<file path="src/rtl/i2s_resample_sched.sv">
// i2s_resample_sched
//   Bit-clock scheduler for an I2S output that reads from an 8-entry sample
//   FIFO filled in another clock domain. It generates the output word
//   select, the per-bit read address for the serialising datapath and a
//   bit-clock enable. Whenever a FIFO entry has been used for
//   FRAMES_PER_SAMPLE frames it advances the read index. The step size
//   depends on FIFO occupancy, so the output rate slips to follow the
//   writer: +2 (drop) when the FIFO is nearly full, +0 (repeat) when it is
//   nearly empty, and +1 otherwise.
//
// Ports
//   I2S_BCK      in   single clock, all logic on its rising edge
//   reset        in   asynchronous, active-high reset
//   enable       in   run request (synchronous)
//   wr_idx_gray  in   [2:0] Gray-coded FIFO write index (foreign domain)
//   rd_idx       out  [2:0] FIFO entry currently read
//   I2S_WS_OUT   out  word select: 0 = left half, 1 = right half
//   chan_sel     out  channel of the bit being read (0 = L, 1 = R)
//   bit_sel      out  [3:0] bit index being read, MSB first
//   shift_en     out  valid qualifier for chan_sel/bit_sel
//   mute         out  datapath sends zeros instead of FIFO data
//   bck_en       out  bit-clock gate enable
//   drop_pulse   out  1-cycle pulse: one entry skipped
//   repeat_pulse out  1-cycle pulse: entry reused
//   state        out  [1:0] FSM state: 0 IDLE, 1 FILL, 2 RUN
//
// Handshake: shift_en is a plain valid for {chan_sel, bit_sel}. The
// datapath has no ready, and it must consume the bit in every cycle in
// which shift_en is 1. While shift_en is 0, chan_sel and bit_sel are 0.
//
// Build option: define I2S_SCHED_CLK_GATING_EN to gate bck_en down to the
// shifting cycles plus one trailing cycle. When the macro is not defined,
// bck_en is high in FILL and RUN.
//
// Every output is registered. Each one shows the frame position
// (fcnt/state) of the previous cycle.

module i2s_resample_sched #(
  parameter int FRAME_BCK         = 83,
  parameter int RIGHT_START       = 42,
  parameter int SAMPLE_BITS       = 16,
  parameter int FRAMES_PER_SAMPLE = 2,
  parameter int HI_TH             = 6,
  parameter int LO_TH             = 1,
  parameter int START_TH          = 4
) (
  input  logic       I2S_BCK,
  input  logic       reset,
  input  logic       enable,
  input  logic [2:0] wr_idx_gray,
  output logic [2:0] rd_idx,
  output logic       I2S_WS_OUT,
  output logic       chan_sel,
  output logic [3:0] bit_sel,
  output logic       shift_en,
  output logic       mute,
  output logic       bck_en,
  output logic       drop_pulse,
  output logic       repeat_pulse,
  output logic [1:0] state
);

  localparam int FW = $clog2(FRAME_BCK);
  localparam int NW = (FRAMES_PER_SAMPLE > 1) ? $clog2(FRAMES_PER_SAMPLE) : 1;

  localparam logic [FW-1:0] F_LAST = FW'(FRAME_BCK - 1);
  localparam logic [FW-1:0] F_RS   = FW'(RIGHT_START);
  localparam logic [FW-1:0] F_SB   = FW'(SAMPLE_BITS);
  localparam logic [FW-1:0] F_RE   = FW'(RIGHT_START + SAMPLE_BITS);
  localparam logic [FW-1:0] F_SBM1 = FW'(SAMPLE_BITS - 1);
  localparam logic [NW-1:0] N_LAST = NW'(FRAMES_PER_SAMPLE - 1);

  localparam logic [2:0] HI    = 3'(HI_TH);
  localparam logic [2:0] LO    = 3'(LO_TH);
  localparam logic [2:0] START = 3'(START_TH);

  typedef enum logic [1:0] {
    S_IDLE = 2'd0,
    S_FILL = 2'd1,
    S_RUN  = 2'd2
  } state_t;

  state_t        cur_state, state_nxt;
  logic [FW-1:0] fcnt, fcnt_nxt;
  logic [NW-1:0] frm_cnt, frm_nxt;
  logic [2:0]    rd_nxt;
  logic          stop_pend, stop_nxt;
  logic          drop_nxt, rep_nxt;

  logic [2:0]    sync1, sync2;
  logic [2:0]    wr_bin, occ;
  logic          wrap;

  // Write-index crossing. A Gray code changes one bit per step, so the
  // two-flop synchronizer always yields either the old or the new index.
  always_ff @(posedge I2S_BCK or posedge reset) begin
    if (reset) begin
      sync1 <= 3'd0;
      sync2 <= 3'd0;
    end else begin
      sync1 <= wr_idx_gray;
      sync2 <= sync1;
    end
  end

  assign wr_bin[2] = sync2[2];
  assign wr_bin[1] = sync2[2] ^ sync2[1];
  assign wr_bin[0] = sync2[2] ^ sync2[1] ^ sync2[0];
  assign occ       = wr_bin - rd_idx;   // mod-8 wrap is intended

  assign wrap  = (fcnt == F_LAST);
  assign state = cur_state;

  // FSM state register
  always_ff @(posedge I2S_BCK or posedge reset) begin
    if (reset) cur_state <= S_IDLE;
    else       cur_state <= state_nxt;
  end

  // Next state, frame counting and read-index slip decisions
  always_comb begin
    state_nxt = cur_state;
    fcnt_nxt  = fcnt;
    frm_nxt   = frm_cnt;
    rd_nxt    = rd_idx;
    stop_nxt  = stop_pend;
    drop_nxt  = 1'b0;
    rep_nxt   = 1'b0;
    case (cur_state)
      S_IDLE: begin
        fcnt_nxt = '0;
        frm_nxt  = '0;
        stop_nxt = 1'b0;
        if (enable) state_nxt = S_FILL;
      end
      S_FILL, S_RUN: begin
        // A stop request is remembered so the current frame always finishes.
        stop_nxt = stop_pend | ~enable;
        fcnt_nxt = wrap ? '0 : fcnt + 1'b1;
        if (wrap) begin
          if (stop_nxt) begin
            state_nxt = S_IDLE;
            frm_nxt   = '0;
            stop_nxt  = 1'b0;
          end else if (cur_state == S_FILL) begin
            frm_nxt = '0;
            if (occ >= START) state_nxt = S_RUN;
          end else if (frm_cnt == N_LAST) begin
            frm_nxt = '0;
            // An empty FIFO overrides slip handling: refill and hold rd_idx.
            if (occ == 3'd0) begin
              state_nxt = S_FILL;
            end else if (occ >= HI) begin
              rd_nxt   = rd_idx + 3'd2;
              drop_nxt = 1'b1;
            end else if (occ <= LO) begin
              rep_nxt = 1'b1;
            end else begin
              rd_nxt = rd_idx + 3'd1;
            end
          end else begin
            frm_nxt = frm_cnt + 1'b1;
          end
        end
      end
      default: state_nxt = S_IDLE;
    endcase
  end

  // Output decode from the current frame position. It is registered below,
  // which gives every output the same one-cycle latency.
  logic          active, in_l, in_r;
  logic          ws_d, shift_d, chan_d, mute_d, bck_d;
  logic [FW-1:0] offs;
  logic [3:0]    bit_d;

  always_comb begin
    active  = (cur_state != S_IDLE);
    in_l    = (fcnt < F_SB);
    in_r    = (fcnt >= F_RS) && (fcnt < F_RE);
    shift_d = active && (in_l || in_r);
    chan_d  = shift_d && in_r;
    offs    = in_r ? (fcnt - F_RS) : fcnt;
    bit_d   = shift_d ? 4'(F_SBM1 - offs) : 4'd0;
    ws_d    = active && (fcnt >= F_RS);
    mute_d  = (cur_state != S_RUN);
`ifdef I2S_SCHED_CLK_GATING_EN
    // Keep the clock running for one cycle after the last shifted bit.
    bck_d   = shift_d | shift_en;
`else
    bck_d   = active;
`endif
  end

  always_ff @(posedge I2S_BCK or posedge reset) begin
    if (reset) begin
      fcnt         <= '0;
      frm_cnt      <= '0;
      rd_idx       <= 3'd0;
      stop_pend    <= 1'b0;
      I2S_WS_OUT   <= 1'b0;
      shift_en     <= 1'b0;
      chan_sel     <= 1'b0;
      bit_sel      <= 4'd0;
      mute         <= 1'b1;
      bck_en       <= 1'b0;
      drop_pulse   <= 1'b0;
      repeat_pulse <= 1'b0;
    end else begin
      fcnt         <= fcnt_nxt;
      frm_cnt      <= frm_nxt;
      rd_idx       <= rd_nxt;
      stop_pend    <= stop_nxt;
      I2S_WS_OUT   <= ws_d;
      shift_en     <= shift_d;
      chan_sel     <= chan_d;
      bit_sel      <= bit_d;
      mute         <= mute_d;
      bck_en       <= bck_d;
      drop_pulse   <= drop_nxt;
      repeat_pulse <= rep_nxt;
    end
  end

endmodule

</file>
<file path="config.mk">
export PLATFORM = ihp-sg13g2
export DESIGN_NAME = i2s_resample_sched
export DESIGN_NICKNAME = d
export VERILOG_FILES = /design/src/rtl/i2s_resample_sched.sv
export SDC_FILE = /design/constraint.sdc
export NUM_CORES = 1
export LEC_CHECK = 0
export ABC_AREA = 1
export BUFFER_PORTS_ARGS = -buffer_cell sg13g2_buf_2
export CAP_MARGIN = 5
export CORE_UTILIZATION = 40
export CTS_BUF_LIST = sg13g2_buf_16
export DETAILED_ROUTE_END_ITERATION = 12
export SYNTH_ARGS = -nofsm -noshare
export SYNTH_HDL_FRONTEND = slang
export SYNTH_SLANG_ARGS = --single-unit
</file>
<file path="constraint.sdc">
create_clock -name I2S_BCK -period 1.7 [get_ports I2S_BCK]
set_clock_uncertainty 0.1 [all_clocks]
set_input_delay 0.17 -clock I2S_BCK [delete_from_list [all_inputs] [get_ports I2S_BCK]]
set_output_delay 0.17 -clock I2S_BCK [all_outputs]
set_load 0.05 [all_outputs]
</file>
Word-level counts from Yosys, hierarchy flattened
Index checks and enable logic that the tools add are counted.

storage, ports and cells
  flip-flop bits (word level) = 31
  input bits = 6
  word-level logic and storage cells = 94

operators by class
  add/subtract/negate cells = 7
  order comparisons = 6
  equality and inequality tests = 10
  mux-type cells = 36
  bitwise logic cells = 7
  reduce and logical (&&, ||, !) cells = 13

operator list
  kind                                                                                  count
  1-bit two-way mux                                                                     20
  2-bit two-way mux                                                                     7
  7-bit one-hot mux with 2 select lines                                                 1
  4-bit != test (second input constant)                                                 3
  4-bit two-way mux                                                                     2
  2-bit != test (second input constant)                                                 4
  7-bit by 1-bit adder with 7-bit output (second input constant)                        1
  7-bit equality test (second input constant)                                           1
  7-bit by 6-bit greater-or-equal comparator with 1-bit output (second input constant)  1
  7-bit by 5-bit less-than comparator with 1-bit output (second input constant)         1
  7-bit by 6-bit less-than comparator with 1-bit output (second input constant)         1
  7-bit two-way mux                                                                     1
  7-bit AND reduction                                                                   1
  3-bit greater-or-equal comparator (second input constant)                             2
  3-bit two-way mux                                                                     2
  5-bit AND reduction                                                                   1
  1-bit logical AND                                                                     4
  1-bit NOT                                                                             4
  1-bit one-hot mux with 2 select lines                                                 2
  2-bit one-hot mux with 2 select lines                                                 1
  2-bit nonzero test                                                                    2
  4-bit subtractor (first input constant)                                               1
  4-bit subtractor (second input constant)                                              1
  3-bit by 1-bit adder with 3-bit output (second input constant)                        1
  13 further kinds                                                                      14

Logic depth before layout (Yosys ltp)
Gate-level depths: netlist of the first run.

  word-level depth = 12
  depth in mapped cells = 14

Least setup slack after synthesis of the first run
No wires, ideal clock.

  kind = register -> register
  start = reg rd_idx[1]
  end = reg rd_idx[2]
  library setup time = 0.121 ns
  arrival = 1.088 ns
  data required time = 1.479 ns
  path slack = 0.391 ns
  cell stages (with the launch flop) = 9
  cell sequence = dfrbpq_1 inv_1 xnor2_1 xor2_1 nand3_1 nand2_2 nand3_1 nand2_1 nand2_1

on the way
  word-level cells in the longest chain between the ends = 4

RTL lines
  item                                                                line  RTL
  start, declared                                                     51    output logic [2:0] rd_idx,
  start signal, assigned                                              212   rd_idx <= rd_nxt;
  3-bit subtractor                                                    109   assign occ = wr_bin - rd_idx;
  3-bit greater-or-equal comparator (tied with other cells)           153   end else if (occ >= HI) begin
  2-bit != test (no source line) / 1-bit NOT (equally long branches)  --
  7-bit AND reduction (no source line)                                --

Parallel ways exist; a longest one is shown, timed or not. The select of a mux whose other input is x is not followed.
A chain may end at the register's enable or synchronous reset.

Final worst setup path of the first run
  start = reg sync2[2]
  end = reg cur_state[0] (netlist: state[0])

on the way
  word-level cells in the longest chain between the ends = 6

RTL lines
  item                                                                         line      RTL
  start, declared                                                              90        logic [2:0] sync1, sync2;
  start signal, assigned                                                       102       sync2 <= sync1;
  1-bit XOR                                                                    107, 108
  1-bit XOR                                                                    108       assign wr_bin[0] = sync2[2] ^ sync2[1] ^ sync2[0];
  3-bit subtractor (*)                                                         109
  3-bit greater-or-equal comparator / 3-bit zero test (equally long branches)  147, 151
  4-bit != test (no source line)                                               --
  5-bit AND reduction (no source line) (*)                                     --
  end signal, assigned                                                         117       else cur_state <= state_nxt;
  end, declared                                                                83        state_t cur_state, state_nxt;

Mark *: on every way between the ends. The rest lies on a longest branch, timed or not.

==> metrics.txt, run 1 <==
status complete, no violations; Setup Viol. Count Final 0; Die Y about 120 um; FP Rows 21; # fillers 375; Setup crit end state[0]$_DFFE_PP0P_; Syn Area/Cell approximately 16 um2; DRC viols 0; Final Wtd Congestion between 0.4 and 0.5; Max-cap violations 0; drt total wl 4.04 mm; max-fanout violation count 0; ant diodes 0; TritonCTS clock tree built; leakage power total 215 nW; Net Sw Frac around a quarter; worst reg2reg startpoint sync2[2]$_DFF_PP0_; r2r endpoint state[0]$_DFFE_PP0P_; Reg power frac between 40 and 50%; CTS H-tree depth 3; sequential share of the synthesized area 57.2%; initial drt markers 55; Syn Inst Count between 150 and 200; clock latency on the worst-skew pair 0.16 ns; NetSw 0.682 mW; Final Hold Vio Count 0; die width ~120 um; CP required 1.64 ns; internal power roughly 2.1 mW; Tcrit/Tclk final 79.9%; antenna violations before repair 0; gr usage total around 4.4%; Area after DPL 2880 um2; clock-pin slew on the worst setup and hold paths approximately 0.020 ns; final setup TNS 0 ns; Die ar. 13600 um2; final instance area roughly 3300 um2; CTS sink cnt 31; PortBufs 21; total power roughly 2.8 mW; Pwr per Cell Area around 830 nW/um2; via density per instance between 5 and 6; GRT overflow 0; Slew headroom slightly above 90%; cell mode on critical path nand2_2; peak supply drop a little over 7000 uV; largest net degree at the start of global routing 9; IO Count 22; Cell Area, Synth approximately 2700 um2; FF-to-FF path depth 13; CTS max path bufs 2; Synth Warn # 1; P&R area growth vs syn 25.7%; distinct cell type count after synthesis 20; R2R setup slack 0.34 ns; Final nets 209; CP max FO 4; fin cells roughly 200; arrival time at the worst endpoint 1.29 ns; Gate power share a little under a fifth; share of cells above drive strength 1 between 20% and 30%; crit end category register; CP Class register to register; Slew @ Worst Pin roughly 0.23 ns; hold crit path type register to register; # Taps 0; Initial Utilization 41.3%; CP startpoint kind register; Core Region roughly 6400 um2; Antenna Nets Post-Route 0; Peak Freq between 0.7 and 0.8 GHz; drt first pass iters 4; final core utilization 51.8%; fin crit period between 1 and 1.5 ns; Crit. Startpoint sync2[2]$_DFF_PP0_; Slew Limit Fails 0; CP Cell Sequence inv_4 > nand2_2 > nand2_2 > nand2_2 > nand3_1 > nand2_2 > nand3_1 > nand2_2 > nand3_1 > nand2_1 > nand2_2 > nand2_1 > nand2_1; number of global-route vias before repair roughly 1200; per-cell routed wire length between 15 and 20 um; DP HPWL between 3 and 4 mm; Crit path largest cell delay around 0.22 ns; Place WS ~0.35 ns; clock network power share 36.7%; Hold Slack about 0.090 ns; syn_nets 170; Final WS setup 0.341 ns; RSZ-0062 raised after global routing false; Vias around 1200; first-pass GRT wire length 6.61 mm; number of buffers created by CTS 9; CTS root buffer buf_16; Critical-path top delay cell dfrbpq_1; placed cells 189; number of synthesized register bits 31; post-CTS sizing 0
-- worst min-delay path by stage --
stage                       startpoint            endpoint  slack (ns)  cells past startpoint
floorplan           sync1[0]$_DFF_PP0_  sync2[0]$_DFF_PP0_        0.08                      0
global placement    sync1[2]$_DFF_PP0_  sync2[2]$_DFF_PP0_        0.08                      0
detailed placement  sync1[2]$_DFF_PP0_  sync2[2]$_DFF_PP0_        0.08                      0
CTS                     wr_idx_gray[0]  sync1[0]$_DFF_PP0_      0.0002                      1
global route        sync1[2]$_DFF_PP0_  sync2[2]$_DFF_PP0_        0.09                      0
finish              sync1[2]$_DFF_PP0_  sync2[2]$_DFF_PP0_        0.09                      0
-- power by group through the flow --
| stage | sequential [mW] | combinational (mW) | clock, mW |
|---|---|---|---|
| detailed placement | 1.24 | 0.521 | 0 |
| global route | 1.25 | 0.579 | 1.06 |
| finish | 1.24 | 0.523 | 1.02 |
| CTS | 1.24 | 0.527 | 1.03 |
| global placement | 1.24 | 0.510 | 0 |
| floorplan | 1.37 | 0.239 | 0 |
-- cells in the mapped netlist --
master | instances | share of area [%]
dfrbpq_1 | 31 | 57
inv_1 | 28 | 5.7
nand2_1 | 18 | 4.9
nand3_1 | 15 | 5.1
nor2_1 | 13 | 3.6
nor3_1 | 13 | 4.4
a21oi_1 | 12 | 4.1
nand2_2 | 10 | 4.1
inv_4 | 4 | 1.6
o21ai_1 | 3 | 1.0
xnor2_1 | 3 | 1.6
xor2_1 | 3 | 1.6
nand4_1 | 2 | 0.82
nor2b_1 | 2 | 0.68
nor4_1 | 2 | 0.82
a21oi_2 | 1 | 0.55
a221oi_1 | 1 | 0.55
inv_2 | 1 | 0.27
nor2_2 | 1 | 0.41
nor4_2 | 1 | 0.82
-- cell type report --
class	instances	area [um2]	share of cell area, %
multi-input cells	100	934	28.0
clock inverters	1	5.44	0.163
flip-flops and latches	31	1520	45.5
repair buffers	28	269	8.04
clock buffers	9	408	12.2
inverters	33	203	6.09
-- cells by family after synthesis --
kind of cell,share of synthesized area (%)
AO/OA/AOI/OAI,6.22
XOR/XNOR,3.28
buffers and inverters,7.65
flip-flops,57.2
AND/OR/NAND/NOR,25.7
-- routing by layer --
metal   part of all wire, %  wire (um)  track usage (%)
Metal2                   51       2060             10.6
Metal3                   46       1870             7.44
Metal4                  2.8        112                0
Metal5                    0          0                0
-- layout by cell type, fill, tap and decap left out, types with 2 or more instances in the layout --
cell type / Yosys / final
a21oi_1: 12 / 12
buf_1: 0 / 4
buf_16: 0 / 9
buf_2: 0 / 21
dfrbpq_1: 31 / 31
dlygate4sd3_1: 0 / 3
inv_1: 28 / 29
inv_4: 4 / 4
nand2_1: 18 / 18
nand2_2: 10 / 10
nand3_1: 15 / 15
nand4_1: 2 / 2
nor2_1: 13 / 13
nor2b_1: 2 / 2
nor3_1: 13 / 13
nor4_1: 2 / 2
o21ai_1: 3 / 3
xnor2_1: 3 / 3
xor2_1: 3 / 3
-- state kept, by name, indices dropped and copies added, names as in the netlist, 2 cells and up --
signal and count:
fcnt 7, bit_sel 4, rd_idx 3, sync1 3
sync2 3, state 2
-- worst max-delay path: cells and delay by family (launching register included) --
kind                   cells  cell delay [ns]
DFF                        1             0.22
and+or+nand+nor           12             0.86
buffers and inverters      1             0.04
-- timing repair --
action                    in CTS  in global routing
setup buffers                  0                  0
hold endpoints to repair       2                  1
hold buffers                   2                  1
(Power assumes the default switching activity.)
==> run 2, diff against run 1 <==
Settings changed: ABC_AREA 1 to 0.
Clock period 1.7 ns to 1.4 ns, I/O delays scaled along.
==> metrics.txt, run 2 <==
status complete, no violations; syn_nets 217 (+28%); Slew headroom 90.7% (-0.28 points); hold path depth 0 (unchanged); Antenna Nets Post-Route 0 (unchanged); Slew @ Worst Pin 0.232 ns (+0.00695 ns); CP required 1.34 ns (-0.30 ns); CP startpoint kind register; Synth Warn # 1 (unchanged); top layer in use Metal5; Largest register FFs 7 (unchanged); initial drt markers 88 (+60%); number of global-route vias before repair 1568 (+32%); arrival time at the worst endpoint 1.27 ns (-0.02 ns); IO Count 22 (unchanged); Slew Limit Fails 0 (unchanged); drt first pass iters 4 (unchanged); per-cell routed wire length 19.7 um (-1.5%); Tcrit/Tclk final 95.0% (+15 points); largest register by flop count fcnt; CP Class register to register; Max-cap violations 0 (unchanged); distinct cell type count after synthesis 30 (+50%); Syn Area/Cell 15.5 um2 (-4.2%); GRT overflow 0 (unchanged); ant diodes 0 (unchanged); Peak Freq 0.752 GHz (+2.2%); fin crit period 1.33 ns (-0.0288 ns); # fillers 450 (+20%); synth top area cells dfrbpq_1, nor2_1, o21ai_1, xor2_1, a21oi_1; final instance area 4060 um2 (+21%); PortBufs 21 (unchanged); antenna violations before repair 0 (unchanged); crit end category register; leakage power total 260 nW (+21%); FP Rows 23 (+9.5%); post-synth top area share 46.4% (-11 points); final setup TNS 0 ns (unchanged); number of synthesized register bits 31 (unchanged); peak supply drop 7700 uV (+9.2%); total power 3.52 mW (+26%); DRC viols 0 (unchanged); Final nets 275 (+32%); drt total wl 5.40 mm (+34%); CTS root buffer buf_16; Syn Inst Count 211 (+29%); sequential share of the synthesized area 46.4% (-11 points); die width 125 um (+7.7%); Final Hold Vio Count 0 (unchanged); share of cells above drive strength 1 13.5% (-10 points); most frequent cells in the layout buf_1, nor2_1, dfrbpq_1; max-fanout violation count 0 (unchanged); commonest non-fill, non-tap cell in the layout buf_1; clock latency on the worst-skew pair 0.16 ns (about the same); Final Wtd Congestion 0.479 (+0.78%); FF-to-FF path depth 7 (-6); hold crit path type register to register; CP max FO 3 (-1); Vias 1570 (+36%); Pwr per Cell Area 867 nW/um2 (+4.1%); via density per instance 5.73 (about the same); CTS sink cnt 31 (unchanged); top cell type by total area after synthesis dfrbpq_1; largest net degree at the start of global routing 9 (unchanged); Initial Utilization 41.9% (+0.69 points); clock-pin slew on the worst setup and hold paths 0.02 ns (about the same); Metal4 Routed Length 163 um (+46%); P&R area growth vs syn 23.9%; Metal2 WL 2.72 mm (+33%); # Taps 0 (unchanged); Area after DPL 3520 um2 (+22%); TritonCTS clock tree built; Cell Area, Synth 3270 um2 (+23%); DP HPWL 4.09 mm (+30%); Final WS setup 0.0699 ns (-0.271 ns); Die Y 125 um (+7.7%); Place WS 0.0601 ns (-0.291 ns); Die ar. 15700 um2 (+16%); Primary FF master, synth dfrbpq_1; CTS H-tree depth 3 (unchanged); Synth top cells by count dfrbpq_1, nor2_1, o21ai_1; Setup Viol. Count Final 0 (unchanged); first-pass GRT wire length 8.83 mm (+34%); Core Region 7800 um2 (+21%); number of buffers created by CTS 9 (unchanged); CTS max path bufs 2 (unchanged); Largest regs fcnt (7), bit_sel (4); RSZ-0062 raised after global routing false; DR WL Metal3 2.47 mm (+32%); gr usage total 5.11% (+0.71 points)
-- run 2: repair_timing --
| action | 4_1_cts | 5_1_grt |
|---|---|---|
| hold buffers | 3 | 0 |
| setup endpoints to repair | 0 | 5 |
| resized for setup | 0 | 1 |
| setup buffers | 0 | 5 |
| endpoints found under the hold margin | 3 | 0 |
-- run 2: through the flow --
step	hold slack, ns	utilization, %	instances
final	0.0899	52.0	274
after global routing	0.0920	52.0	274
after global placement	0.0842	45.1	250
after floorplan	0.0722	-	211
after CTS	0.0904	51.5	269
after detailed placement	0.0842	45.1	250
-- run 2: final cells by class --
| cell class | instances | area, um2 | share of cell area (%) |
|---|---|---|---|
| Clock buffer | 9 | 408 | 10.1 |
| Clock inverter | 7 | 38.1 | 0.940 |
| Inverter | 13 | 70.8 | 1.74 |
| Multi-Input combinational cell | 155 | 1520 | 37.5 |
| Sequential cell | 31 | 1520 | 37.5 |
| Timing Repair Buffer | 59 | 497 | 12.3 |
-- run 2: final timing paths --
| path | startpoint | endpoint | slack (ns) |
|---|---|---|---|
| min in group asynchronous | reset | fcnt[0]$_DFFE_PP0P_ | 0.24 |
| max in group asynchronous | reset | chan_sel$_DFF_PP0_ | 0.70 |
| setup / recovery | fcnt[6]$_DFFE_PP0P_ | rd_idx[1]$_DFFE_PP0P_ | 0.07 |
| setup reg to reg | fcnt[6]$_DFFE_PP0P_ | rd_idx[1]$_DFFE_PP0P_ | 0.07 |
| hold reg to reg | sync1[0]$_DFF_PP0_ | sync2[0]$_DFF_PP0_ | 0.09 |
| hold / removal | sync1[0]$_DFF_PP0_ | sync2[0]$_DFF_PP0_ | 0.09 |
-- run 2: critical path, stage by stage (launching register included) --
cell	delay, ns
dfrbpq_1	0.18
nor2b_2	0.11
and4_1	0.19
nand3_1	0.13
buf_1	0.12
nor3_2	0.15
mux2_1	0.19
nand3_1	0.03
-- run 2: cell families (layout without fill, tap and decap cells) --
group                  count (synthesis)  count (layout)  share of synthesized area [%]
XOR/XNOR                              14              14                           6.21
buffers and inverters                 25              88                           7.15
multiplexers                           3               3                           1.66
flip-flops                            31              31                           46.4
AO/OA/AOI/OAI                         38              38                           11.5
AND/OR/NAND/NOR                      100             100                           27.1
-- run 2: metal layers --
metal | GRT usage, % | vias to the layer above
Metal5 | 0 | -
Metal4 | 0 | 2
Metal3 | 8.30 | 36
Metal2 | 12.7 | 675
Metal1 | - | 857
-- run 2: report_power, final --
group          internal [mW]  total [mW]  switching, mW
combinational          0.248       0.752          0.504
sequential              1.44        1.49         0.0531
clock                  0.946        1.27          0.325
